===== src/rtl/rb_isa_pkg.sv =====
// Shared ISA constants and the class/type -> opcode/funct lookup,
// used by both the encoder and the decoder.
package rb_isa_pkg;

    localparam logic [2:0] DP_ARITH  = 3'd1;
    localparam logic [2:0] DP_LOGIC  = 3'd2;
    localparam logic [2:0] DP_MEM    = 3'd3;
    localparam logic [2:0] DP_CMP    = 3'd4;
    localparam logic [2:0] DP_JUMP   = 3'd5;
    localparam logic [2:0] DP_BRANCH = 3'd6;

    localparam logic [3:0] TY_ADD  = 4'd0;
    localparam logic [3:0] TY_SUB  = 4'd1;
    localparam logic [3:0] TY_ORI  = 4'd2;
    localparam logic [3:0] TY_ANDI = 4'd3;
    localparam logic [3:0] TY_LUI  = 4'd4;
    localparam logic [3:0] TY_SLTI = 4'd5;
    localparam logic [3:0] TY_SB   = 4'd0;
    localparam logic [3:0] TY_SH   = 4'd1;
    localparam logic [3:0] TY_CMP  = 4'd6;
    localparam logic [3:0] TY_BEQ  = 4'd7;
    localparam logic [3:0] TY_BNE  = 4'd8;
    localparam logic [3:0] TY_BGTZ = 4'd9;

    localparam logic [5:0] OP_RTYPE = 6'd0;
    localparam logic [5:0] OP_ORI   = 6'd13;
    localparam logic [5:0] OP_ANDI  = 6'd12;
    localparam logic [5:0] OP_LUI   = 6'd15;
    localparam logic [5:0] OP_SLTI  = 6'd10;
    localparam logic [5:0] OP_SB    = 6'd40;
    localparam logic [5:0] OP_SH    = 6'd41;
    localparam logic [5:0] OP_CMP   = 6'd32;
    localparam logic [5:0] OP_J     = 6'd56;
    localparam logic [5:0] OP_BEQ   = 6'd20;
    localparam logic [5:0] OP_BNE   = 6'd21;
    localparam logic [5:0] OP_BGTZ  = 6'd23;

    localparam logic [5:0] FN_ADD = 6'd32;
    localparam logic [5:0] FN_SUB = 6'd34;

    typedef enum logic [1:0] {FMT_R, FMT_I, FMT_J} fmt_e;

    typedef struct packed {
        logic       legal;
        fmt_e       fmt;
        logic [5:0] opcode;
        logic [5:0] funct;
    } enc_s;

    function automatic enc_s isa_lookup(input logic [2:0] dp, input logic [3:0] ty);
        enc_s e;
        e.legal  = 1'b0;
        e.fmt    = FMT_I;
        e.opcode = OP_RTYPE;
        e.funct  = 6'd0;
        case (dp)
            DP_ARITH: begin
                e.fmt = FMT_R;
                case (ty)
                    TY_ADD:  begin e.legal = 1'b1; e.funct = FN_ADD; end
                    TY_SUB:  begin e.legal = 1'b1; e.funct = FN_SUB; end
                    default: e.legal = 1'b0;
                endcase
            end
            DP_LOGIC: begin
                e.legal = 1'b1;
                case (ty)
                    TY_ORI:  e.opcode = OP_ORI;
                    TY_ANDI: e.opcode = OP_ANDI;
                    TY_LUI:  e.opcode = OP_LUI;
                    TY_SLTI: e.opcode = OP_SLTI;
                    default: e.legal  = 1'b0;
                endcase
            end
            DP_MEM: begin
                e.legal = 1'b1;
                case (ty)
                    TY_SB:   e.opcode = OP_SB;
                    TY_SH:   e.opcode = OP_SH;
                    default: e.legal  = 1'b0;
                endcase
            end
            DP_CMP: begin
                e.legal  = (ty == TY_CMP);
                e.opcode = OP_CMP;
            end
            // Jumps ignore the type field entirely.
            DP_JUMP: begin
                e.legal  = 1'b1;
                e.fmt    = FMT_J;
                e.opcode = OP_J;
            end
            DP_BRANCH: begin
                e.legal = 1'b1;
                case (ty)
                    TY_BEQ:  e.opcode = OP_BEQ;
                    TY_BNE:  e.opcode = OP_BNE;
                    TY_BGTZ: e.opcode = OP_BGTZ;
                    default: e.legal  = 1'b0;
                endcase
            end
            default: e.legal = 1'b0;
        endcase
        return e;
    endfunction

endpackage


===== src/rtl/ins_fifo.sv =====
// Small register-based FIFO holding encoded instruction words.
// Read data is forced to zero while empty so the head never shows stale data.
module ins_fifo #(
    parameter int DEPTH = 4
) (
    input  logic        clk,
    input  logic        rst_n,
    input  logic        push_i,
    input  logic        pop_i,
    input  logic [31:0] wdata_i,
    output logic [31:0] rdata_o,
    output logic        full_o,
    output logic        empty_o
);

    localparam int AW = $clog2(DEPTH);
    localparam logic [AW:0] FULL_CNT = (AW + 1)'(DEPTH);

    logic [31:0]   mem_q [DEPTH];
    logic [AW-1:0] wr_ptr_q, rd_ptr_q;
    logic [AW:0]   count_q, count_d;
    logic          do_push, do_pop;

    assign full_o  = (count_q == FULL_CNT);
    assign empty_o = (count_q == '0);
    assign do_push = push_i & ~full_o;
    assign do_pop  = pop_i & ~empty_o;
    assign rdata_o = empty_o ? 32'd0 : mem_q[rd_ptr_q];

    always_comb begin
        count_d = count_q;
        if (do_push && !do_pop) begin
            count_d = count_q + (AW + 1)'(1);
        end else if (do_pop && !do_push) begin
            count_d = count_q - (AW + 1)'(1);
        end
    end

    always_ff @(posedge clk) begin
        if (do_push) begin
            mem_q[wr_ptr_q] <= wdata_i;
        end
    end

    // DEPTH is a power of two, so pointers wrap by plain overflow.
    always_ff @(posedge clk or negedge rst_n) begin
        if (!rst_n) begin
            wr_ptr_q <= '0;
            rd_ptr_q <= '0;
            count_q  <= '0;
        end else begin
            if (do_push) wr_ptr_q <= wr_ptr_q + AW'(1);
            if (do_pop)  rd_ptr_q <= rd_ptr_q + AW'(1);
            count_q <= count_d;
        end
    end

endmodule


===== src/rtl/ins_encode.sv =====
// Instruction encoder: maps class/type/fields to a 32-bit word queued in ins_fifo.
// Define ENC_ERR_CNT_EN to build the saturating illegal-request counter.
module ins_encode #(
    parameter int DEPTH = 4
) (
    input  logic        clk,
    input  logic        rst_n,
    input  logic        in_valid,
    output logic        in_ready,
    input  logic [2:0]  data_path,
    input  logic [3:0]  op_type,
    input  logic [4:0]  rs,
    input  logic [4:0]  rt,
    input  logic [4:0]  rd,
    input  logic [15:0] imm,
    input  logic [25:0] target,
    output logic [31:0] ins,
    output logic        ins_valid,
    input  logic        ins_ready,
    output logic        err_pulse,
    output logic [7:0]  err_cnt
);

    import rb_isa_pkg::*;

    enc_s        enc;
    logic [31:0] word;
    logic        accept, push, pop;
    logic        fifo_full, fifo_empty;
    logic        err_pulse_q, err_pulse_d;

    always_comb begin
        enc = isa_lookup(data_path, op_type);
        case (enc.fmt)
            FMT_R:   word = {enc.opcode, rs, rt, rd, 5'd0, enc.funct};
            FMT_I:   word = {enc.opcode, rs, rt, imm};
            default: word = {enc.opcode, target};
        endcase
    end

    assign in_ready    = ~fifo_full;
    assign ins_valid   = ~fifo_empty;
    assign accept      = in_valid & in_ready;
    assign push        = accept & enc.legal;
    assign pop         = ins_valid & ins_ready;
    // Illegal requests are still handshaken so the producer never stalls on them.
    assign err_pulse_d = accept & ~enc.legal;
    assign err_pulse   = err_pulse_q;

    always_ff @(posedge clk or negedge rst_n) begin
        if (!rst_n) begin
            err_pulse_q <= 1'b0;
        end else begin
            err_pulse_q <= err_pulse_d;
        end
    end

`ifdef ENC_ERR_CNT_EN
    logic [7:0] err_cnt_q, err_cnt_d;

    always_comb begin
        err_cnt_d = err_cnt_q;
        if (err_pulse_d && (err_cnt_q != 8'hFF)) begin
            err_cnt_d = err_cnt_q + 8'd1;
        end
    end

    always_ff @(posedge clk or negedge rst_n) begin
        if (!rst_n) begin
            err_cnt_q <= 8'd0;
        end else begin
            err_cnt_q <= err_cnt_d;
        end
    end

    assign err_cnt = err_cnt_q;
`else
    assign err_cnt = 8'd0;
`endif

    ins_fifo #(
        .DEPTH(DEPTH)
    ) u_fifo (
        .clk     (clk),
        .rst_n   (rst_n),
        .push_i  (push),
        .pop_i   (pop),
        .wdata_i (word),
        .rdata_o (ins),
        .full_o  (fifo_full),
        .empty_o (fifo_empty)
    );

endmodule


===== config.mk =====
export PLATFORM = asap7
export DESIGN_NAME = ins_encode
export DESIGN_NICKNAME = d
export VERILOG_FILES = /design/src/rtl/rb_isa_pkg.sv /design/src/rtl/ins_fifo.sv /design/src/rtl/ins_encode.sv
export SDC_FILE = /design/constraint.sdc
export NUM_CORES = 1
export LEC_CHECK = 0
export ABC_AREA = 1
export BUFFER_PORTS_ARGS = -buffer_cell BUFx2_ASAP7_75t_R
export CELL_PAD_IN_SITES_DETAIL_PLACEMENT = 0
export CELL_PAD_IN_SITES_GLOBAL_PLACEMENT = 1
export CORE_ASPECT_RATIO = 0.75
export CORE_UTILIZATION = 30
export CORNER = TC
export CTS_CLUSTER_DIAMETER = 25
export CTS_CLUSTER_SIZE = 25
export DETAILED_ROUTE_END_ITERATION = 10
export GPL_TIMING_DRIVEN = 0
export PLACE_DENSITY = 0.57
export SETUP_SLACK_MARGIN = 40.0
export SKIP_CTS_REPAIR_TIMING = 1
export SLEW_MARGIN = 5
export SYNTH_ARGS = -nofsm -noshare
export SYNTH_HDL_FRONTEND = slang
export SYNTH_SLANG_ARGS = --single-unit

===== constraint.sdc =====
# times in ps, capacitances in fF
create_clock -name clk -period 700 [get_ports clk]
set_clock_uncertainty 10 [all_clocks]
set_input_delay 140 -clock clk [delete_from_list [all_inputs] [get_ports clk]]
set_output_delay 140 -clock clk [all_outputs]
set_load 5 [all_outputs]

---- Yosys cells after proc, flatten, opt, wreduce, memory -nomap -nowiden ----
Memory sizes are Yosys's and may differ from the RTL's.
Cells that the tools add are included.
cells by class
  add/sub/neg operators ................... 4
  equality and inequality tests ........... 17
  multiplexer cells ....................... 17
  bitwise logic cells ..................... 9
  reductions and logical operators ........ 12
operators by type and width
  cell                 number
  $pmux 26 s2          1
  $mux 32              1
  $pmux 6 s5           1
  $pmux 6 s2           2
  $eq 4x3->1 const B   4
  $pmux 4 s4           1
  $pmux 5 s3           1
  $eq 3x3->1 const B   4
  $eq 4x2->1 const B   2
  $eq 4x4->1 const B   2
  $and 1x1->1          6
  $eq 3x2->1 const B   2
  $mux 3               2
  $mux 6               1
  $mux 1               5
  $pmux 1 s5           1
  $add 2x1->2 const B  2
  $eq 4x1->1 const B   1
  $logic_not 4->1      1
  $pmux 2 s2           1
  $reduce_or 2->1      2
  $reduce_or 4->1      1
  $add 3x1->3 const B  1
  $eq 3x1->1 const B   1
  9 further kinds      13
storage, ports and cells
  register bits ........................... 8
  bits in writable memories ............... 128
  bits of input ports ..................... 68
  output and inout bits ................... 43
  memories kept ........................... 1
memory list
  name          depth  width  rd ports  clocked after Yosys merged registers in  wr ports  line            RTL
  u_fifo.mem_q  4      32     1         0                                        1         ins_fifo.sv:19  logic [31:0] mem_q [DEPTH];

---- Logic depth before layout (Yosys ltp) ----
Gate-level depths: netlist of run 1.
  depth in word-level cells ............... 10
  gate-level depth with buffers ........... 12
  depth with buffers taken out ............ 11

---- Modules after synthesis ----
Synthesis of run 1 repeated with hierarchy kept, for this count alone.
unflattened totals
  cells, all modules ...................... 811
  area, all modules ....................... 105.792 um^2
by module, submodules not included
  module      times used  cells each  area each (um^2)  sequential area each (um^2)
  ins_fifo    1           691         93.370            39.978
  ins_encode  1           120         12.422            0.379

---- Least setup slack after synthesis of run 1 ----
Ideal clock, no wire load.
  path type ............................... input -> register
  start ................................... input op_type[3]
  end ..................................... memory u_fifo.mem_q[3][5]
  library setup time ...................... 21.2 ps
  arrival time ............................ 394.6 ps
  slack ................................... 274.2 ps
  stages .................................. 11
  buffers on the path ..................... 2
  cells stage by stage .................... BUFx4f NOR3x1 OAI21x1 INVx2 NOR2x2 AOI21x1 NAND2x2 NOR2x2 BUFx12f NAND2x2 OAI21x1
between the ends
  longest elaborated chain between the ends .. 8
  elaborated cells between the ends (all ways) .. 24
  classes of those cells .................. 9 x eq/ne; 9 x mux; 2 x bitwise; 4 x reduce/logical
RTL lines
  item                                                            line              RTL
  start, declared                                                 ins_encode.sv:11  input logic [3:0] op_type,
  $eq 4x3->1, or another cell as far along                        rb_isa_pkg.sv:67  case (ty)
  $reduce_or 4->1 (no source line), or another cell as far along  -
  $mux 1, on equally long branches                                -
  $pmux 1 s5                                                      rb_isa_pkg.sv:56  case (dp)
  $and 1x1->1                                                     ins_encode.sv:44  assign push = accept & enc.legal;
  $and 1x1->1                                                     ins_fifo.sv:26    assign do_push = push_i & ~full_o;
  $mux 1                                                          ins_fifo.sv:40    if (do_push) begin
  $mux 1 (not written as such)                                    ins_fifo.sv:41    mem_q[wr_ptr_q] <= wdata_i;
  end, declared                                                   ins_fifo.sv:19
Several ways; a longest one is shown, not always the timed one.

---- Worst setup path in the final report of run 1 ----
  start ................................... register u_fifo.rd_ptr_q[0]
  end ..................................... output ins[0]
between the ends
  longest elaborated chain between the ends .. 2
RTL lines
  item                    line              RTL
  start, declared         ins_fifo.sv:20    logic [AW-1:0] wr_ptr_q, rd_ptr_q;
  start signal, assigned  ins_fifo.sv:53    if (do_pop) rd_ptr_q <= rd_ptr_q + AW'(1);
  $mem_v2 4x32            -
  $mux 32                 ins_fifo.sv:28    assign rdata_o = empty_o ? 32'd0 : mem_q[rd_ptr_q];
  end, declared           ins_encode.sv:17  output logic [31:0] ins,
Every way passes these cells.

==> reports/summary.txt, run 1 <==
Final Routed Wirelength - 2850 um
Sw Pwr - 0.566 mW
arrival time reported for the critical path endpoint - 353 ps
fillcell total - 1693
internal power - 0.947 mW
master of the slowest instance on the critical path - DFFASRHQNx1
count of vias placed by the detailed router - 7371
wire length of the first global-routing pass - 4180 um
endpoints failing setup - 0
pin count of the biggest net entering global routing - 17
first-iteration detailed-routing DRC count - 109
Clock Tree Root - BUFx8
Combinational Power Share - 42.0%
layout overhead on the synthesized area - 18.4%
CTS H-tree lvls - 4
Wirelength per Cell - 2.71 um
drc violations - 0
number of distinct library cells after synthesis - 31
setup repair after global routing missed its margin - false
run status - complete, no violations
Layout Cell Area excl Fill - 123 um2
effective utilization at floorplan - 30.5%
number of global-route vias before repair - 6922
net switching share of the total power - 37.4%
number of routed nets with antenna violations - 0
final number of hold-violating endpoints - 0
diodes inserted - 0
sequential area share after synthesis - 38.8%
largest vdd supply drop - 4.42 mV
number of CTS-inserted buffers - 17
post-layout worst setup margin - 197 ps
share of post-route cells with drive strength above 1 - 25.9%
share of power burned in the clock network - 21.9%
headroom to the max-slew limit - 61.2%
hpwl dp - 2080 um
synthesized area per cell - 0.133 um2
Critical Path, Cell by Cell - INVx1 > BUFx2 > AO21x1 > AO21x1 > AOI21x1 > BUFx2
Post-Synthesis Cell Area - 104 um2
post-route clock period utilization - 71.8%
Final Wtd Congestion - 0.555
critical path capture point type - output port
type of the worst setup path - flip-flop to output port
clock network latency to the later pin of the worst-skew pair - 79 ps
maximum root-to-sink buffer count - 2
leftover overflow at the end of global routing - 0
TritonCTS Sinks - 136
overall power of the completed layout - 1.51 mW
Clock Pin Slew Worst Setup and Hold Paths - 13 ps
die outline width - 23.5 um
crit path launch type - flip-flop
Die Area - 426 um2
total global routing track utilization - 8.21%
PwrDens - 12300 nW/um2
number of port buffers - 101
pins over their slew limit - 0
via density per instance - 7.03
total core area - 342 um2
# IOs - 111
sequential group share of total power - 36.1%
family with the most delay on the worst path - buffers and inverters
number of maximum-capacitance constraint violations - 0
Critical Path Fanout Max - 10
Layout Nets - 986
Die Span Y - 18.1 um
leading cell type in the layout, fill and taps excluded - OAI21x1
shortest period the worst path allows - 503 ps
stage delay of the slowest cell on the critical path - 77 ps
worst endpoint required time - 550 ps
Synth Register Bits - 136
worst slack at placement - 209 ps
number of buffer and inverter stages on the critical path - 3
upper clock frequency limit - 1990 MHz
transition time at the pin with the least slew margin - 124 ps
count of yosys warnings during synthesis - 1
final total negative setup slack - 0 ps
Placed Instance Area - 115 um2
detailed-router iteration count before antenna repair - 3
Static Leak - 106 nW
most frequent cells in the layout - 147 x OAI21x1, 140 x BUFx2, 139 x AO21x1
worst min path class - flip-flop to flip-flop
instance count of the mapped netlist - 784
cell row count - 59
TritonCTS clock tree - built
## layer usage
metal  wire length (um)  track usage (%)  share of wire (%)
M2                 1430             21.8                 50
M3                 1190             14.3                 42
M4                  163             2.65                5.7
M5                   57             1.54                2.0
M6                    0                0                  0
M7                    0                0                  0
## through the flow
stage,hold WS (ps),instances,utilization [%]
2_1_floorplan,39.2,798,-
3_3_place_gp,40.4,1017,33.8
3_5_place_dp,40.8,1017,33.8
4_1_cts,40.9,1049,36.1
5_1_grt,41.5,1049,36.1
6_report,40.5,1049,36.1
## final timing paths
kind | from | endpoint | slack, ps | cells past startpoint
max | u_fifo.rd_ptr_q[0] | ins[0] | 197 | 6
min in group asynchronous | rst_n | u_fifo.count_q[0] | 49 | 1
max in group asynchronous | rst_n | u_fifo.wr_ptr_q[0] | 611 | 1
min | u_fifo.mem_q[2][7] | u_fifo.mem_q[2][7] | 40 | 1
max reg2reg | u_fifo.count_q[0] | u_fifo.mem_q[3][10] | 330 | 9
min reg2reg | u_fifo.mem_q[2][7] | u_fifo.mem_q[2][7] | 40 | 1
## synth_stat cells, drive strengths merged
cell type	n	area (um2)
XNOR2	1	0.160
AO22	9	1.28
DFFASRHQN	8	3.03
AO32	5	0.583
AND2	8	0.700
AO21	139	12.2
AOI21	36	4.20
OR3	1	0.0875
DFFHQN	128	37.3
NAND3	5	0.802
NAND2	149	13.8
OA21	1	0.102
XOR2	6	0.962
OAI21	147	17.1
INV	45	2.06
BUF	64	6.07
TIELO	1	0.0437
NOR2	14	1.46
AO221	3	0.437
TIEHI	1	0.0437
AND3	7	0.612
NOR3	6	0.962
## cell type report
type / count / area [um2] / share of cell area [%]
Tap cell: 118 / 3.44 / 2.79
Tie cell: 16 / 0.700 / 0.568
Inverter: 45 / 2.06 / 1.67
Timing Repair Buffer: 101 / 7.36 / 5.98
Sequential cell: 136 / 40.4 / 32.8
Multi-Input combinational cell: 537 / 55.4 / 45.0
Buffer: 64 / 6.07 / 4.92
Clock inverter: 2 / 0.146 / 0.118
Clock buffer: 30 / 7.60 / 6.17
## cell families after synthesis
logic type | synth area share (%)
and+or+nand+nor | 17.7
buffers and inverters | 7.81
DFF | 38.8
AOI/OAI and AO/OA | 34.5
xor gates and xnor gates | 1.08
other | 0.0841
## power groups by stage
stage | clock [mW] | sequential (mW) | combinational, mW
6_report | 0.332 | 0.546 | 0.635
5_1_grt | 0.343 | 0.554 | 0.668
4_1_cts | 0.335 | 0.546 | 0.642
3_5_place_dp | 0 | 0.553 | 0.641
3_3_place_gp | 0 | 0.553 | 0.639
2_1_floorplan | 0 | 0.542 | 0.500
## state kept, by name (all words and copies together), names as in the netlist
signal,cells
u_fifo.mem_q,128
u_fifo.count_q,3
u_fifo.rd_ptr_q,2
u_fifo.wr_ptr_q,2
err_pulse,1
No activity file was read; power rests on OpenSTA's default activity.
==> run 2: changes to the inputs <==
--- a/config.mk
+++ b/config.mk
@@ -5,7 +5,7 @@
 export SDC_FILE = /design/constraint.sdc
 export NUM_CORES = 1
 export LEC_CHECK = 0
-export ABC_AREA = 1
+export ABC_AREA = 0
 export BUFFER_PORTS_ARGS = -buffer_cell BUFx2_ASAP7_75t_R
 export CELL_PAD_IN_SITES_DETAIL_PLACEMENT = 0
 export CELL_PAD_IN_SITES_GLOBAL_PLACEMENT = 1
==> constraint.sdc (replaced) <==
# times in ps, capacitances in fF
create_clock -name clk -period 501 [get_ports clk]
set_clock_uncertainty 10 [all_clocks]
set_input_delay 100.2 -clock clk [delete_from_list [all_inputs] [get_ports clk]]
set_output_delay 100.2 -clock clk [all_outputs]
set_load 5 [all_outputs]
==> run 2 against run 1 <==
  * First-iteration DRC count increased by 32%
  * Routed wire length up 3.1%
  * Clock-buffer cell count down 3
  * Die area up 1.5%
  * Core utilization increased by 0.092 points
  * Sequential share of layout area down 0.41 points
==> reports/summary.txt, run 2 <==
Clock Tree Root - BUFx8
number of port buffers - 102
type of the worst setup path - flip-flop to output port
post-route insts no fill - 1095
worst min path class - primary input to asynchronous set/reset pin
Most flops, register - u_fifo.mem_q
leftover overflow at the end of global routing - 0
post-route clock period utilization - 88.7%
number of routed nets with antenna violations - 0
cell row count - 59
critical path capture point type - output port
synthesized area per cell - 0.128 um2
number of flip-flops under the largest register name - 128
count of vias placed by the detailed router - 7730
pin count of the biggest net entering global routing - 17
Synth Register Bits - 136
area of combinational cells with multiple inputs - 53.4 um2
most frequent cells in the layout - 202 x NAND2x1, 166 x OA21x2, 139 x BUFx2
final total negative setup slack - 0 ps
effective utilization at floorplan - 30.7%
Final Wtd Congestion - 0.531
Synth area leader - DFFHQNx1
length of routed M3 wiring - 1220 um
count of yosys warnings during synthesis - 1
maximum root-to-sink buffer count - 2
die outline width - 23.7 um
drc violations - 0
Die Span Y - 18.3 um
detailed-router iteration count before antenna repair - 3
total core area - 345 um2
CTS H-tree lvls - 4
Static Leak - 114 nW
TritonCTS clock tree - built
Layout Nets - 1032
arrival time reported for the critical path endpoint - 334 ps
clock network latency to the later pin of the worst-skew pair - 80 ps
worst endpoint required time - 391 ps
run status - complete, no violations
Wirelength per Cell - 2.68 um
fillcell total - 1727
library cell appearing most often on the critical path - BUFx2
pins over their slew limit - 0
via density per instance - 7.06
Die Area - 432 um2
worst slack at placement - 84.4 ps
Commonest cells post-synth - 203 x NAND2x1, 166 x OA21x2, 128 x DFFHQNx1
transition time at the pin with the least slew margin - 113 ps
worst-case reg-to-reg path depth - 7
total M4 wirelength after detailed routing - 171 um
Final Routed Wirelength - 2930 um
register-to-register setup slack - 182 ps
instance count of the mapped netlist - 827
stage delay of the slowest cell on the critical path - 67 ps
wire length of the first global-routing pass - 4270 um
Post-Synthesis Cell Area - 106 um2
sequential area share after synthesis - 38.1%
asr flop ratio synth - 5.88%
most area-consuming cells after synthesis - DFFHQNx1 35%, NAND2x1 17%, OA21x2 16%
most used flip-flop cell after synthesis - DFFHQNx1
wire length the detailed router placed on M2 - 1460 um
final number of hold-violating endpoints - 0
master of the slowest instance on the critical path - DFFASRHQNx1
PwrDens - 17400 nW/um2
share of post-route cells with drive strength above 1 - 47.4%
largest vdd supply drop - 5.20 mV
most common cell in the netlist - NAND2x1
total global routing track utilization - 8.24%
crit path launch type - flip-flop
endpoints failing setup - 0
biggest registers after layout - u_fifo.mem_q (128), u_fifo.count_q (3)
setup repair after global routing missed its margin - false
hold slack final - 8.39 ps
first-iteration detailed-routing DRC count - 144
TritonCTS Sinks - 136
Critical Path, Cell by Cell - BUFx2 > BUFx3 > NAND2x1 > OA211x2 > OA21x2 > BUFx2
number of global-route vias before repair - 7070
layout overhead on the synthesized area - 17.9%
Yosys top cell area share - 35.3%
headroom to the max-slew limit - 64.7%
post-layout worst setup margin - 56.6 ps
number of distinct library cells after synthesis - 34
fraction of the core area covered by cells at the end of the flow - 36.2%
diodes inserted - 0
number of CTS-inserted buffers - 17
Worst R2R Start - u_fifo.count_q[0]
leading cell type in the layout, fill and taps excluded - NAND2x1
number of cells after detailed placement - 1061
storage element area - 40.4 um2
terminus of the critical flop-to-flop path - u_fifo.mem_q[1][7]
Critical Path Fanout Max - 10
Clock Pin Slew Worst Setup and Hold Paths - 12 ps
hpwl dp - 2040 um
number of maximum-capacitance constraint violations - 0
# IOs - 111
upper clock frequency limit - 2250 MHz
shortest period the worst path allows - 444 ps
[run 2: changes by cell type after synthesis, sizes merged, moves of 9 or more]
cell	before	now
AO22	9	0
INV	45	88
AOI21	36	1
AO21	139	27
OA211	0	69
NAND2	149	203
OA21	1	166
AND3	7	26
NOR2	14	2
OAI21	147	1
[run 2: metal layers]
layer | vias up | global-route usage (%) | share of wire, %
M7 | - | 0 | 0
M6 | 0 | 0 | 0
M5 | 0 | 2.03 | 2.7
M4 | 82 | 2.28 | 5.8
M3 | 338 | 14.0 | 42
M2 | 4309 | 22.3 | 50
M1 | 3001 | - | -
[run 2: kinds of logic (layout without fill, tap and decap cells)]
kind of cell | after synthesis | after routing | share of synthesized area, %
XOR/XNOR | 6 | 6 | 0.923
flip-flops | 136 | 136 | 38.1
buffers and inverters | 156 | 292 | 11.3
AND/OR/NAND/NOR | 249 | 249 | 21.0
AO/OA/AOI/OAI | 278 | 278 | 28.5
other | 2 | 16 | 0.0827
[run 2: layout make-up]
cell class	count	area share, %
Tie cell	16	0.561
Clock inverter	5	0.292
Timing Repair Buffer	104	6.10
Clock buffer	27	5.41
Buffer	68	6.62
Multi-Input combinational cell	533	42.8
Tap cell	118	2.76
Sequential cell	136	32.4
Inverter	88	3.09
[run 2: worst max path at each step]
stage	from	to	slack, ps	cells past startpoint
finish	u_fifo.rd_ptr_q[0]	ins[0]	57	6
global route	u_fifo.rd_ptr_q[0]	ins[14]	44	6
CTS	u_fifo.count_q[0]	ins[0]	30	5
detailed placement	data_path[1]	u_fifo.mem_q[1][21]	84	8
global placement	data_path[2]	u_fifo.mem_q[1][7]	86	9
floorplan	data_path[2]	u_fifo.mem_q[0][16]	148	8
[run 2: critical path: cells and delay by family, from the launching register on]
family                 cells  cell delay (ps)
buffers and inverters      3              109
DFF                        1               67
AOI/OAI and AO/OA          2               64
and+or+nand+nor            1               12
[run 2: stage by stage]
stage	cell area [um2]	power (mW)
final	125	2.18
after floorplan	106	1.55
after global placement	117	1.75
after detailed placement	117	1.75
after CTS	124	2.18
after global routing	125	2.25
[run 2: power by group]
group / internal (mW) / switching, mW / leakage [nW]
clock network: 0.282 / 0.150 / 10.8
logic: 0.531 / 0.497 / 72.8
registers: 0.600 / 0.118 / 30.3
total: 1.41 / 0.764 / 114
